$ cat config.mk
export PLATFORM = asap7
export DESIGN_NAME = msix_vector_ctrl_flat
export DESIGN_NICKNAME = d
export VERILOG_FILES = /design/src/rtl/msix_vector_ctrl_if.sv /design/src/rtl/msix_vector_ctrl.sv /design/src/flat_wrapper.sv
export SDC_FILE = /design/constraint.sdc
export NUM_CORES = 1
export LEC_CHECK = 0
export BUFFER_PORTS_ARGS = -buffer_cell BUFx2_ASAP7_75t_R
export CAP_MARGIN = 5
export CELL_PAD_IN_SITES_DETAIL_PLACEMENT = 0
export CELL_PAD_IN_SITES_GLOBAL_PLACEMENT = 1
export CORE_MARGIN = 1
export CORE_UTILIZATION = 50
export CORNER = BC
export DETAILED_ROUTE_END_ITERATION = 10
export MAX_ROUTING_LAYER = M5
export PLACE_DENSITY_LB_ADDON = 0.1
export REMOVE_ABC_BUFFERS = 1
export SYNTH_ARGS = -nofsm -noshare
export SYNTH_HDL_FRONTEND = slang
export SYNTH_SLANG_ARGS = --single-unit
$ cat constraint.sdc
# times in ps, capacitances in fF
create_clock -name clk -period 2150 [get_ports clk]
set_input_delay 430 -clock clk [delete_from_list [all_inputs] [get_ports clk]]
set_output_delay 430 -clock clk [all_outputs]
set_load 1 [all_outputs]
$ cat src/rtl/msix_vector_ctrl_if.sv
// Bundles the two buses of the MSI-X vector controller:
// the table access port used by the BAR register decoder and the
// irq_valid/irq_ready request channel consumed by irq_proc.
interface msix_vector_ctrl_if #(
   parameter int NUM_VEC = 4,
   parameter int VEC_W   = $clog2(NUM_VEC),
   parameter int TBL_AW  = VEC_W + 2
) ();
   logic              tbl_we;
   logic [TBL_AW-1:0] tbl_addr;
   logic [31:0]       tbl_wdata;
   logic              tbl_re;
   logic [31:0]       tbl_rdata;
   logic              tbl_rvalid;

   logic              irq_valid;
   logic [3:0]        irq_func;
   logic [63:0]       irq_addr;
   logic [31:0]       irq_data;
   logic              irq_ready;

   // Interrupt source side: serves table accesses, issues requests.
   modport master (
      input  tbl_we, tbl_addr, tbl_wdata, tbl_re, irq_ready,
      output tbl_rdata, tbl_rvalid, irq_valid, irq_func, irq_addr, irq_data
   );

   // Decoder / irq_proc side: drives table accesses, accepts requests.
   modport slave (
      output tbl_we, tbl_addr, tbl_wdata, tbl_re, irq_ready,
      input  tbl_rdata, tbl_rvalid, irq_valid, irq_func, irq_addr, irq_data
   );
endinterface

$ cat src/rtl/msix_vector_ctrl.sv
// MSI-X style interrupt source: vector table (address, data, mask),
// pending-bit array, round-robin arbitration over pending unmasked
// vectors and a single outstanding request on the irq handshake.
module msix_vector_ctrl #(
   parameter int         NUM_VEC  = 4,
   parameter int         VEC_W    = $clog2(NUM_VEC),
   parameter int         TBL_AW   = VEC_W + 2,
   parameter logic [3:0] FUNC_NUM = 4'd0
) (
   input  logic               clk,
   input  logic               rst,
   input  logic [NUM_VEC-1:0] irq_event,
   input  logic               msix_enable,
   input  logic               msix_func_mask,
   output logic [NUM_VEC-1:0] pba,
   msix_vector_ctrl_if.master bus
);

   typedef enum logic [1:0] {IDLE, LOAD, SEND} state_t;

   state_t             state_q, state_d;
   logic [31:0]        addr_lo  [NUM_VEC];
   logic [31:0]        addr_hi  [NUM_VEC];
   logic [31:0]        msg_data [NUM_VEC];
   logic [NUM_VEC-1:0] mask_q;
   logic [NUM_VEC-1:0] pba_q;
   logic [NUM_VEC-1:0] elig;
   logic [NUM_VEC-1:0] clr;
   logic [VEC_W-1:0]   grant_q;
   logic [VEC_W-1:0]   ptr_q;
   logic [VEC_W-1:0]   tbl_vec;
   logic [1:0]         tbl_dw;
   logic [31:0]        rd_mux;
   logic [31:0]        rdata_q;
   logic               rvalid_q;
   logic [63:0]        irq_addr_q;
   logic [31:0]        irq_data_q;
   logic               grant_en;
   logic               load_en;
   logic               hs;

   // First set bit of req at or above start, wrapping around the vector count.
   function automatic logic [VEC_W-1:0] rr_pick(input logic [NUM_VEC-1:0] req,
                                                input logic [VEC_W-1:0]   start);
      logic [VEC_W-1:0] idx;
      logic             found;
      rr_pick = start;
      found   = 1'b0;
      for (int i = 0; i < NUM_VEC; i++) begin
         idx = start + VEC_W'(i);
         if (!found && req[idx]) begin
            rr_pick = idx;
            found   = 1'b1;
         end
      end
   endfunction

   assign tbl_vec = bus.tbl_addr[TBL_AW-1:2];
   assign tbl_dw  = bus.tbl_addr[1:0];
   assign elig    = pba_q & ~mask_q & {NUM_VEC{msix_enable & ~msix_func_mask}};
   assign clr     = hs ? (NUM_VEC'(1) << grant_q) : '0;

   // Vector table storage; writes land in any FSM state, mask keeps bit0 only.
   always_ff @(posedge clk or posedge rst) begin
      if (rst) begin
         for (int i = 0; i < NUM_VEC; i++) begin
            addr_lo[i]  <= '0;
            addr_hi[i]  <= '0;
            msg_data[i] <= '0;
         end
         mask_q <= '1;
      end else if (bus.tbl_we) begin
         case (tbl_dw)
            2'd0:    addr_lo[tbl_vec]  <= bus.tbl_wdata;
            2'd1:    addr_hi[tbl_vec]  <= bus.tbl_wdata;
            2'd2:    msg_data[tbl_vec] <= bus.tbl_wdata;
            default: mask_q[tbl_vec]   <= bus.tbl_wdata[0];
         endcase
      end
   end

   // Read mux over the pre-write table contents.
   always_comb begin
      rd_mux = '0;
      case (tbl_dw)
         2'd0:    rd_mux = addr_lo[tbl_vec];
         2'd1:    rd_mux = addr_hi[tbl_vec];
         2'd2:    rd_mux = msg_data[tbl_vec];
         default: rd_mux = {31'd0, mask_q[tbl_vec]};
      endcase
   end

   // Registered read port with a one-cycle valid pulse.
   always_ff @(posedge clk or posedge rst) begin
      if (rst) begin
         rdata_q  <= '0;
         rvalid_q <= 1'b0;
      end else begin
         rvalid_q <= bus.tbl_re;
         if (bus.tbl_re) rdata_q <= rd_mux;
      end
   end

   // FSM state register.
   always_ff @(posedge clk or posedge rst) begin
      if (rst) state_q <= IDLE;
      else     state_q <= state_d;
   end

   // FSM next-state logic.
   always_comb begin
      state_d = state_q;
      case (state_q)
         IDLE:    if (|elig) state_d = LOAD;
         LOAD:    state_d = SEND;
         SEND:    if (bus.irq_ready) state_d = IDLE;
         default: state_d = IDLE;
      endcase
   end

   // FSM output decode: grant capture, payload load, handshake.
   always_comb begin
      grant_en = 1'b0;
      load_en  = 1'b0;
      hs       = 1'b0;
      case (state_q)
         IDLE:    grant_en = |elig;
         LOAD:    load_en  = 1'b1;
         SEND:    hs       = bus.irq_ready;
         default: ;
      endcase
   end

   // Grant index and round-robin pointer (advances past the served vector).
   always_ff @(posedge clk or posedge rst) begin
      if (rst) begin
         grant_q <= '0;
         ptr_q   <= '0;
      end else begin
         if (grant_en) grant_q <= rr_pick(elig, ptr_q);
         if (hs)       ptr_q   <= grant_q + 1'b1;
      end
   end

   // Request payload, frozen from LOAD until the handshake.
   always_ff @(posedge clk or posedge rst) begin
      if (rst) begin
         irq_addr_q <= '0;
         irq_data_q <= '0;
      end else if (load_en) begin
         irq_addr_q <= {addr_hi[grant_q], addr_lo[grant_q]};
         irq_data_q <= msg_data[grant_q];
      end
   end

   // Pending bits: a new event wins over the handshake clear.
   always_ff @(posedge clk or posedge rst) begin
      if (rst) pba_q <= '0;
      else     pba_q <= (pba_q & ~clr) | irq_event;
   end

   assign pba            = pba_q;
   assign bus.irq_valid  = (state_q == SEND);
   assign bus.irq_func   = FUNC_NUM;
   assign bus.irq_addr   = irq_addr_q;
   assign bus.irq_data   = irq_data_q;
   assign bus.tbl_rdata  = rdata_q;
   assign bus.tbl_rvalid = rvalid_q;

endmodule

$ cat src/flat_wrapper.sv
// flat-port wrapper written by rule: the top's interface ports become plain ports
module msix_vector_ctrl_flat 
#(
   parameter int         NUM_VEC  = 4,
   parameter int         VEC_W    = $clog2(NUM_VEC),
   parameter int         TBL_AW   = VEC_W + 2,
   parameter logic [3:0] FUNC_NUM = 4'd0
)
  (clk, rst, irq_event, msix_enable, msix_func_mask, pba, bus_tbl_we, bus_tbl_addr, bus_tbl_wdata, bus_tbl_re, bus_irq_ready, bus_tbl_rdata, bus_tbl_rvalid, bus_irq_valid, bus_irq_func, bus_irq_addr, bus_irq_data);
  msix_vector_ctrl_if #(.NUM_VEC(NUM_VEC), .VEC_W(VEC_W), .TBL_AW(TBL_AW)) bus_i ();
  input  logic clk;
  input  logic rst;
  input  logic [NUM_VEC-1:0] irq_event;
  input  logic msix_enable;
  input  logic msix_func_mask;
  output logic [NUM_VEC-1:0] pba;
  input wire logic [$bits(bus_i.tbl_we)-1:0] bus_tbl_we;
  input wire logic [$bits(bus_i.tbl_addr)-1:0] bus_tbl_addr;
  input wire logic [$bits(bus_i.tbl_wdata)-1:0] bus_tbl_wdata;
  input wire logic [$bits(bus_i.tbl_re)-1:0] bus_tbl_re;
  input wire logic [$bits(bus_i.irq_ready)-1:0] bus_irq_ready;
  output wire logic [$bits(bus_i.tbl_rdata)-1:0] bus_tbl_rdata;
  output wire logic [$bits(bus_i.tbl_rvalid)-1:0] bus_tbl_rvalid;
  output wire logic [$bits(bus_i.irq_valid)-1:0] bus_irq_valid;
  output wire logic [$bits(bus_i.irq_func)-1:0] bus_irq_func;
  output wire logic [$bits(bus_i.irq_addr)-1:0] bus_irq_addr;
  output wire logic [$bits(bus_i.irq_data)-1:0] bus_irq_data;
  assign bus_i.tbl_we = bus_tbl_we;
  assign bus_i.tbl_addr = bus_tbl_addr;
  assign bus_i.tbl_wdata = bus_tbl_wdata;
  assign bus_i.tbl_re = bus_tbl_re;
  assign bus_i.irq_ready = bus_irq_ready;
  assign bus_tbl_rdata = bus_i.tbl_rdata;
  assign bus_tbl_rvalid = bus_i.tbl_rvalid;
  assign bus_irq_valid = bus_i.irq_valid;
  assign bus_irq_func = bus_i.irq_func;
  assign bus_irq_addr = bus_i.irq_addr;
  assign bus_irq_data = bus_i.irq_data;
  msix_vector_ctrl #(.NUM_VEC(NUM_VEC), .VEC_W(VEC_W), .TBL_AW(TBL_AW), .FUNC_NUM(FUNC_NUM)) u_core (.clk(clk), .rst(rst), .irq_event(irq_event), .msix_enable(msix_enable), .msix_func_mask(msix_func_mask), .pba(pba), .bus(bus_i));
endmodule
**Word level (Yosys, flattened, before mapping)**

Cells that the tools add are included.
Widths: inputs -> output; s select.

- Register bits after elaboration: 527
- Output and inout port bits: 138
- Logic and storage cells: 122
- Input bits: 47

- Eq/ne operators: 6
- Bitwise logic cells: 11
- Reduce and logical (&&, ||, !) cells: 17
- Magnitude comparators: 9
- Shift-type cells: 1
- Add/subtract/negate cells: 4
- Muxes and demuxes: 53

Operators by type and width:

| operator | count |
|---|---|
| $mux 32 | 13 |
| $bmux 32 s2 | 6 |
| $bwmux 128 | 3 |
| $pmux 32 s3 | 1 |
| $demux 32 s2 | 1 |
| $lt 2x3->1 const B | 5 |
| $mux 1 | 15 |
| $and 4x4->4 | 3 |
| $bmux 1 s2 | 5 |
| $mux 2 | 5 |
| $reduce_and 2->1 | 5 |
| $not 4->4 | 2 |
| $ge 3x3->1 const B | 2 |
| $not 2->3 | 2 |
| $pmux 2 s3 | 1 |
| $logic_and 1x1->1 | 5 |
| $add 2x1->2 const B | 2 |
| $add 2x2->2 const B | 2 |
| $bwmux 4 | 1 |
| $eq 2x1->1 const B | 2 |
| $eq 2x2->1 const B | 2 |
| $logic_not 2->1 | 2 |
| $mux 4 | 1 |
| $or 4x4->4 | 1 |
| other kinds (11) | 14 |

**Longest topological paths before layout**

Gate-level depths: netlist of run 1.

- Depth after elaboration: 18
- Gate-level depth with buffers: 8
- Mapped depth without buffers: 5

**Worst setup path after synthesis of run 1**

No wires, ideal clock.

- Path type: in2reg
- Start point: input port bus_tbl_addr[3]
- End point: register u_core.msg_data[12] (netlist bit)
- Path buffers: 3
- Setup slack: 1571.0 ps
- Data required time: 2135.3 ps
- Arrival: 564.3 ps
- Stages on the path: 7
- Library setup time: 14.7 ps
- Cell sequence: BUFx6f > AND3x1 > BUFx3 > NAND2x2 > BUFx6f > NAND2x1 > OA21x2

- Longest elaborated chain between the ends: 6

RTL lines:

| item | line | text |
|---|---|---|
| start: declaration | flat_wrapper.sv:18 | `input wire logic [$bits(bus_i.tbl_addr)-1:0] bus_tbl_addr;` |
| $not 2->3 (not written as such) (*) | msix_vector_ctrl.sv:76 | `2'd2: msg_data[tbl_vec] <= bus.tbl_wdata;` |
| $ge 3x3->1 (not written as such) or $lt 3x1->1 (tied branches) | msix_vector_ctrl.sv:76 |  |
| $logic_and 1x1->1 (not written as such) | msix_vector_ctrl.sv:76 |  |
| $mux 32 (not written as such) | msix_vector_ctrl.sv:76 |  |
| $demux 32 s2 (*) | msix_vector_ctrl.sv:76 |  |
| $bwmux 128 (*) | msix_vector_ctrl.sv:76 |  |
| end signal: indexed assignment | msix_vector_ctrl.sv:76 |  |
| end: declaration | msix_vector_ctrl.sv:24 | `logic [31:0] msg_data [NUM_VEC];` |

Mark *: on every way between the ends. The rest lies on a longest branch, timed or not.
A chain may end at the register's enable or synchronous reset.

**Worst setup path in the final report of run 1**

- Start point: input port bus_tbl_addr[3]
- End point: register u_core.addr_hi[86] (netlist bit)

- Longest elaborated chain between the ends: 6

RTL lines:

| item | line | text |
|---|---|---|
| $not 2->3 (not written as such) (*) | msix_vector_ctrl.sv:75 | `2'd1: addr_hi[tbl_vec] <= bus.tbl_wdata;` |
| $ge 3x3->1 (not written as such) or $lt 3x1->1 (tied branches) | msix_vector_ctrl.sv:75 |  |
| $logic_and 1x1->1 (not written as such) | msix_vector_ctrl.sv:75 |  |
| $mux 32 (not written as such) | msix_vector_ctrl.sv:75 |  |
| $demux 32 s2 (*) | msix_vector_ctrl.sv:75 |  |
| $bwmux 128 (*) | msix_vector_ctrl.sv:75 |  |
| end signal: indexed assignment | msix_vector_ctrl.sv:75 |  |
| end: declaration | msix_vector_ctrl.sv:23 | `logic [31:0] addr_hi [NUM_VEC];` |

Marked as above.

==> out/qor.yml, run 1 <==
grt_pass1_wl_mm: 16.4
finalCritPeriodShare_pct: 39.0
synthFlopType: "DFFASRHQNx1"
setup_tns_ps: 0
cp.buffers_inverters: 3
die_h_um: 31.4
cts_root_buf: "BUFx8"
antenna_cells: 0
cts_tree: "built"
place_congestion: 0.618
tightest_slew_ps: 306
num-nets-final: 3627
crit_type: "in2reg"
post_cts_resized: 0
post-place-ws_ps: 1283
grt_pass1_vias: 27363
cp_data_required_time_ps: 2209
synth_cell_types: 32
hold_viol: 0
synth_top_area_share_pct: 46.2
fin_skew_ps: 11.6
whs_endpoint: "u_core.bus.irq_addr[62]$_DFFE_PP0P_"
clk_pin_slew_ps: 13
grt_overflow: 0
hold_start: "u_core.bus.irq_addr[62]$_DFFE_PP0P_"
outcome: "complete, no violations"
cp-end-kind: "flip-flop"
synth-seq-cells: 527
syn_area_per_cell_um2: 0.140
p_leak_uw: 0.237
regToRegSetupSlack_ps: 1731
final_cell_mix: "611 x OA21x2, 559 x NAND2x1, 527 x DFFASRHQNx1, 527 x TIEHIx1, 349 x INVx1"
detail-route-antenna-nets: 0
yosysTopAreaCell: "DFFASRHQNx1"
critPathMaxFanout: 58
min_path_cells: 1
wirelength_mm: 11.0
wl_per_cell_um: 2.85
syn_to_final_growth_pct: 8.20
yosys_warnings: 1
ir_drop_mv: 1.44
syn_area_um2: 433
grt_setup_unrepaired: "no"
relSlewSlack_pct: 4.46
cts_buffers: 30
reg2reg_depth: 7
fin_crit_ps: 840
cp-startpoint: "bus_tbl_addr[3]"
cp.arrival_ps: 898
vias: 31251
post_drt_via_cell_ratio: 8.07
synth_area_leaders: "DFFASRHQNx1 46%, OA21x2 14%, NAND2x1 11%, OA211x2 6.8%, AO21x1 3.9%"
ios: 185
row_count: 108
setup_slack_ps: 1310
die_w_um: 31.4
cts_hold_buffers: 0
clock_latency_ps: 81
async_reset_ff_share_pct: 100
cp_cell_sequence: "BUFx8, BUFx3, INVx2, AND3x2, NAND2x1, OA21x2"
slowest_stage: "NAND2x1"
track_usage_pct: 17.0
pwr_density_cell_nw_per_um2: 3140
startpoint_type: "primary input"
cap_violations: 0
ys_seq_area_share_pct: 46.2
start_util_pct: 50.5
hp-class: "reg2reg"
slew_violations: 0
cts_buffer_depth: 3
dpl.hpwl_mm: 6.08
die_area_um2: 987
drive_above_1_share_pct: 35.9
setup_violations: 0
drtIter0Drc: 739
htree_levels: 1
max_stage_delay_ps: 159
grt_max_degree: 114
fmax_mhz: 1190
critPathTopFamily: "simple AND/OR/NAND/NOR gates"
final_common_cell: "OA21x2"
cts_setup_buffers: 0
synthCells: 3095
drc: 0
dr.pass1.iters: 4
r2r_end: "u_core.bus.irq_addr[18]$_DFFE_PP0P_"
core_um2: 857
clock-sinks: 527
reg2reg_from: "u_core.grant_q[0]$_DFFE_PP0P_"
port-buffer-count: 180
-- flip-flops by register name, summed over array words and instances, names as in the netlist --
name / flops
u_core.grant_q: 2
u_core.addr_hi: 128
u_core.mask_q: 4
u_core.state_q: 2
u_core.pba: 4
u_core.bus.tbl_rdata: 32
u_core.msg_data: 128
u_core.bus.irq_data: 32
u_core.ptr_q: 2
u_core.addr_lo: 128
u_core.bus.tbl_rvalid: 1
u_core.bus.irq_addr: 64
-- cell type report --
class                           instances  area [um^2]
Tap cell                              271         7.90
Inverter                              355         15.7
Multi-Input combinational cell       1923          192
Clock buffer                           48         12.6
Clock inverter                          7        0.539
Tie cell                              531         23.2
Fill cell                            4588          389
Sequential cell                       527          200
Timing Repair Buffer                  212         16.7
-- worst register-to-register path, stage delays in order (launching register included) --
cell         delay [ps]
DFFASRHQNx1          40
BUFx3                34
INVx3                90
NAND2x2              78
BUFx3                80
OA222x2              67
NAND2x1               8
OA21x2               17
-- stage by stage --
stage	std cells	hold WS (ps)	power [uW]	area (um^2)	util [%]
finish	3874	39.5	1470	468	54.6
global route	3874	40.2	1510	468	54.6
CTS	3873	39.9	1470	468	54.6
floorplan	3336	38.0	1080	430	-
global placement	3818	39.3	1170	455	53.1
detailed placement	3818	39.4	1170	455	53.1
-- cell families after synthesis --
logic type	after synthesis	synth area share [%]
simple gates	772	15.8
other cells	2	0.0202
buf+inv	643	9.59
flops	527	46.2
compound gates	1151	28.4
-- metal layers --
| metal | global-route usage, % | share of wire (%) | routed length, um |
|---|---|---|---|
| M2 | 32.9 | 38 | 4240 |
| M3 | 27.2 | 50 | 5470 |
| M4 | 1.97 | 10 | 1130 |
| M5 | 1.55 | 1.7 | 187 |
| M6 | - | 0 | 0 |
| M7 | - | 0 | 0 |
-- report_power, final --
part / internal [uW] / switching, uW
sequential: 485 / 80.1
combinational: 322 / 282
clock: 166 / 135
-- synthesized netlist by cell type, drive strengths merged, types with 33 or more instances --
cell type    n
AOI21       33
AO21       194
OA222       47
AND2        87
OA21       611
BUF        288
OR4         38
OA211      253
NAND2      566
OR3         55
DFFASRHQN  527
INV        355
-- worst max-delay path by stage --
| stage | end | slack (ps) | cells past startpoint |
|---|---|---|---|
| global route | u_core.addr_hi[67]$_DFFE_PP0P_ | 1311 | 6 |
| floorplan | u_core.mask_q[0]$_DFFE_PP1P_ | 360 | 1 |
| detailed placement | u_core.addr_hi[86]$_DFFE_PP0P_ | 1283 | 6 |
| CTS | u_core.addr_hi[81]$_DFFE_PP0P_ | 1360 | 6 |
| finish | u_core.addr_hi[86]$_DFFE_PP0P_ | 1310 | 6 |
| global placement | u_core.addr_hi[73]$_DFFE_PP0P_ | 1283 | 6 |
No activity file was read; power rests on OpenSTA's default activity.
==> inputs of run 2 (changes only) <==
--- a/config.mk
+++ b/config.mk
@@ -10,7 +10,7 @@
 export CELL_PAD_IN_SITES_DETAIL_PLACEMENT = 0
 export CELL_PAD_IN_SITES_GLOBAL_PLACEMENT = 1
 export CORE_MARGIN = 1
-export CORE_UTILIZATION = 50
+export CORE_UTILIZATION = 45
 export CORNER = BC
 export DETAILED_ROUTE_END_ITERATION = 10
 export MAX_ROUTING_LAYER = M5
==> constraint.sdc (replaced) <==
# times in ps, capacitances in fF
create_clock -name clk -period 670 [get_ports clk]
set_input_delay 134 -clock clk [delete_from_list [all_inputs] [get_ports clk]]
set_output_delay 134 -clock clk [all_outputs]
set_load 1 [all_outputs]
==> run 2 against run 1 <==
Effect of this change:
- utilization shrank 5.3 points
- first-iteration DRC count grew 4.1%
- sequential cell count did not move
- final area is 0.42% higher
- sequential share of layout area fell by 0.18 points
- critical path depth is 1 lower
- register-to-register slack worse by 1500 ps
- critical path type unchanged
==> out/qor.yml, run 2 (same netlist as run 1, synthesis figures left out) <==
grt_max_degree: 113
clock_latency_ps: 82
hp-class: "reg2reg"
place_inst: 3839
pwr-share-seq_pct: 37.9
die_area_um2: 1090
slew_violations: 0
grt_setup_unrepaired: "no"
grt_pass1_vias: 27558
clk_pin_slew_ps: 17
core_um2: 952
pwr_density_cell_nw_per_um2: 10100
hold_viol: 0
ios: 185
power_uw: 4750
final_common_cell: "OA21x2"
crit_type: "in2reg"
cts_buffers: 30
clock-sinks: 527
clock_power_share_pct: 20.9
fin_skew_ps: 9.57
combPwrFrac_pct: 41.3
detail-route-antenna-nets: 0
stdcell_count: 3896
hold_ws_ps: 39.5
switching_share_pct: 33.9
fillerInstances: 4978
row_count: 114
place_congestion: 0.615
multiInputGateArea_um2: 192
fin_crit_ps: 446
startpoint_type: "primary input"
cp-end-kind: "flip-flop"
dpl.hpwl_mm: 6.44
fmax_mhz: 2240
setup_violations: 0
cts_buffer_depth: 3
cts_hold_buffers: 0
drive_above_1_share_pct: 36.0
antenna_cells: 0
setup_slack_ps: 224
wirelength_mm: 11.5
post_cts_resized: 0
die_h_um: 33.0
grt_overflow: 0
syn_to_final_growth_pct: 8.65
num-nets-final: 3633
p_leak_uw: 0.239
start_util_pct: 45.4
vias: 31537
top_regs: "u_core.addr_hi x128, u_core.addr_lo x128, u_core.msg_data x128"
outcome: "complete, no violations"
drc: 0
dr.pass1.iters: 4
die_w_um: 33.0
final_cell_mix: "611 x OA21x2, 558 x NAND2x1, 527 x DFFASRHQNx1, 527 x TIEHIx1, 349 x INVx1"
cts_setup_buffers: 0
track_usage_pct: 16.2
cp_data_required_time_ps: 730
critPathMaxFanout: 68
post_drt_via_cell_ratio: 8.09
internal-power_uw: 3140
cts_root_buf: "BUFx8"
finalCritPeriodShare_pct: 66.6
seq_area_um2: 200
post-place-ws_ps: 167
relSlewSlack_pct: 13.3
port-buffer-count: 180
drtIter0Drc: 769
cp.arrival_ps: 506
setup_tns_ps: 0
cts_tree: "built"
cap_violations: 0
wl_per_cell_um: 2.96
htree_levels: 1
tightest_slew_ps: 277
grt_pass1_wl_mm: 16.9
switching_power_uw: 1610
ir_drop_mv: 6.17
==> run 2: changes by cell type in the layout (fill, tap and decap cells not counted), sizes merged <==
cell / change
BUF: +6
INV: +1
==> run 2: layout make-up <==
class / instances / share of cell area (%)
tap: 286 / 1.77
clock buffer: 48 / 2.72
clock inverter: 8 / 0.149
tie: 531 / 4.94
inverter: 355 / 3.33
multi-input combinational: 1923 / 40.8
timing repair buffer: 218 / 3.78
sequential: 527 / 42.5
==> run 2: layer usage <==
metal	track usage [%]	up-vias	routed length [um]
M1	-	10840	-
M2	31.8	18356	4600
M3	25.3	2141	5590
M4	2.00	200	1110
M5	1.56	0	235
M6	-	0	0
M7	-	-	0
==> run 2: power groups by stage <==
| stage | registers [uW] | logic [uW] | clock network, uW |
|---|---|---|---|
| 6_report | 1800 | 1960 | 991 |
| 5_1_grt | 1810 | 2040 | 1040 |
| 4_1_cts | 1800 | 1950 | 1000 |
| 3_5_place_dp | 1820 | 1940 | 0 |
| 3_3_place_gp | 1820 | 1930 | 0 |
| 2_1_floorplan | 1920 | 1530 | 0 |
==> run 2: path summary, 6_finish.rpt <==
kind / start / end / slack, ps / depth (start not counted)
hold reg to reg: u_core.bus.irq_data[20]$_DFFE_PP0P_ / u_core.bus.irq_data[20]$_DFFE_PP0P_ / 39 / 1
setup / recovery: bus_tbl_addr[3] / u_core.addr_hi[2]$_DFFE_PP0P_ / 224 / 5
min in group asynchronous: rst / u_core.grant_q[1]$_DFFE_PP0P_ / 86 / 2
setup reg to reg: u_core.grant_q[0]$_DFFE_PP0P_ / u_core.bus.irq_addr[38]$_DFFE_PP0P_ / 258 / 6
hold / removal: u_core.bus.irq_data[20]$_DFFE_PP0P_ / u_core.bus.irq_data[20]$_DFFE_PP0P_ / 39 / 1
max in group asynchronous: rst / u_core.bus.irq_addr[14]$_DFFE_PP0P_ / 429 / 3
==> run 2: worst max-delay path, stage by stage <==
cell	delay, ps
BUFx8	18
BUFx16f	36
AND3x1	66
NAND2x2	119
OA21x2	38
==> run 2: stage by stage <==
stage / area [um^2] / util [%]
4_1_cts: 470 / 49.3
3_5_place_dp: 456 / 47.9
2_1_floorplan: 430 / -
6_report: 470 / 49.4
5_1_grt: 470 / 49.4
3_3_place_gp: 456 / 47.9
==> inputs of run 3 (changes only) <==
==> constraint.sdc (replaced) <==
# times in ps, capacitances in fF
create_clock -name clk -period 405 [get_ports clk]
set_input_delay 81 -clock clk [delete_from_list [all_inputs] [get_ports clk]]
set_output_delay 81 -clock clk [all_outputs]
set_load 1 [all_outputs]
==> run 3 against run 2 <==
Effect of this change:
- clock-buffer cell count fell by 8
- sequential share of layout area fell by 0.38 points
- non-clock buffer count rose by 53
- register-to-register slack got worse by 150 ps
- cell count rose by 1.4%
- total power rose by 63%
- worst hold slack got worse by 27 ps
- clock skew fell by 1.9 ps
- sequential power rose by 66%
- setup slack got worse by 110 ps
- critical endpoint is now u_core.bus.irq_addr[34]$_DFFE_PP0P_
- highest routed layer unchanged
==> out/qor.yml, run 3 (same netlist as run 1, synthesis figures left out) <==
dpl.hpwl_mm: 7.06
ios: 185
place_congestion: 0.622
ir_drop_mv: 5.56
slowest_stage: "DFFASRHQNx1"
final_core_util_pct: 49.8
num-nets-final: 3686
detail-route-antenna-nets: 0
die_w_um: 33.0
grt_pass1_vias: 27682
setup_violations: 0
r2r_end: "u_core.bus.irq_addr[34]$_DFFE_PP0P_"
grt_max_degree: 95
p_leak_uw: 0.244
die_area_um2: 1090
cp_data_required_time_ps: 467
wl_per_cell_um: 2.99
min_path_cells: 2
htree_levels: 1
core_um2: 952
fin_crit_ps: 292
relSlewSlack_pct: 19.2
cts_tree: "built"
crit_type: "reg2reg"
finalCritPeriodShare_pct: 72.2
hold_viol: 0
reg2reg_from: "u_core.grant_q[0]$_DFFE_PP0P_"
top_regs: "u_core.addr_hi x128, u_core.addr_lo x128, u_core.msg_data x128"
cts_hold_buffers: 0
tightest_slew_ps: 258
reg2reg_depth: 7
port-buffer-count: 180
cp_cell_sequence: "BUFx6f, BUFx6f, AND2x2, AO21x1, OA222x2, NAND2x1, OA21x2"
clock_latency_ps: 79
hold_ws_ps: 12.1
fin_skew_ps: 7.72
startpoint_type: "flip-flop"
regToRegSetupSlack_ps: 113
syn_to_final_growth_pct: 9.64
drive_above_1_share_pct: 36.9
vias: 31996
cp.arrival_ps: 354
slew_violations: 0
post_cts_resized: 0
row_count: 114
cts_root_buf: "BUFx8"
outcome: "complete, no violations"
drtIter0Drc: 765
grt_setup_unrepaired: "no"
pwr_density_cell_nw_per_um2: 16300
max_stage_delay_ps: 54
dr.pass1.iters: 4
drc: 0
power_uw: 7750
cts_setup_buffers: 0
critPathMaxFanout: 79
fmax_mhz: 3420
antenna_cells: 0
hp-class: "in2reg"
final_common_cell: "OA21x2"
start_util_pct: 45.4
cts_buffer_depth: 3
cp_common_cell: "BUFx6f"
wirelength_mm: 11.8
whs_endpoint: "u_core.pba[2]$_DFF_PP0_"
setup_tns_ps: 0
cts_buffers: 30
cp-end-kind: "flip-flop"
hold_start: "irq_event[2]"
track_usage_pct: 16.6
clock-sinks: 527
clk_pin_slew_ps: 14
fillerInstances: 5030
die_h_um: 33.0
final_cell_mix: "611 x OA21x2, 558 x NAND2x1, 527 x DFFASRHQNx1, 527 x TIEHIx1, 349 x INVx1"
cap_violations: 0
grt_pass1_wl_mm: 17.2
place_inst: 3893
grt_overflow: 0
stdcell_count: 3949
post_drt_via_cell_ratio: 8.10
## run 3: cell types whose count changed in the layout (fill, tap and decap cells not counted)
cell / before / now
BUFx8: 10 / 7
BUFx3: 23 / 61
INVx5: 3 / 2
BUFx2: 181 / 182
INVx3: 6 / 9
INVx4: 2 / 8
BUFx12: 9 / 3
BUFx6f: 13 / 29
BUFx24: 0 / 1
BUFx16f: 30 / 28
## run 3: final cells by class
class | count | area (um^2) | share of cell area [%]
Clock inverter | 16 | 1.34 | 0.283
Multi-Input combinational cell | 1923 | 192 | 40.4
Clock buffer | 40 | 10.9 | 2.31
Sequential cell | 527 | 200 | 42.1
Timing Repair Buffer | 271 | 23.2 | 4.90
Inverter | 355 | 15.7 | 3.30
Tap cell | 286 | 8.34 | 1.76
Tie cell | 531 | 23.2 | 4.90
## run 3: critical path, delay by kind of cell, from the launching register on
family                 cells  cell delay [ps]
buffers and inverters      2               80
AO/OA/AOI/OAI              3               58
flip-flops                 1               54
AND/OR/NAND/NOR            2               45
## run 3: metal layers
metal  track usage, %  wire length (um)
M2               32.3              4630
M3               26.1              5740
M4               2.17              1220
M6                  -                 0
M7                  -                 0
M5               1.52               211
## run 3: per-stage QoR
step | setup slack [ps] | area [um^2]
after floorplan | -1036 | 430
after global placement | 80.7 | 462
after detailed placement | 64.2 | 462
after CTS | 121 | 474
after global routing | 107 | 474
final | 113 | 474
## run 3: power by group
| part | internal (uW) | switching, uW |
|---|---|---|
| clock network | 789 | 741 |
| logic | 1700 | 1540 |
| registers | 2570 | 412 |
| total | 5050 | 2690 |
## run 3: how the worst max path moves through the flow
stage / start / endpoint / slack [ps] / cells after the start
finish: u_core.grant_q[0]$_DFFE_PP0P_ / u_core.bus.irq_addr[34]$_DFFE_PP0P_ / 113 / 7
global route: u_core.grant_q[0]$_DFFE_PP0P_ / u_core.bus.irq_addr[34]$_DFFE_PP0P_ / 107 / 7
CTS: u_core.grant_q[0]$_DFFE_PP0P_ / u_core.bus.irq_addr[25]$_DFFE_PP0P_ / 121 / 7
detailed placement: bus_tbl_addr[2] / u_core.bus.tbl_rdata[12]$_DFFE_PP0P_ / 64 / 7
global placement: bus_tbl_addr[2] / u_core.bus.tbl_rdata[15]$_DFFE_PP0P_ / 81 / 7
floorplan: rst / u_core.mask_q[0]$_DFFE_PP1P_ / -1036 / 1
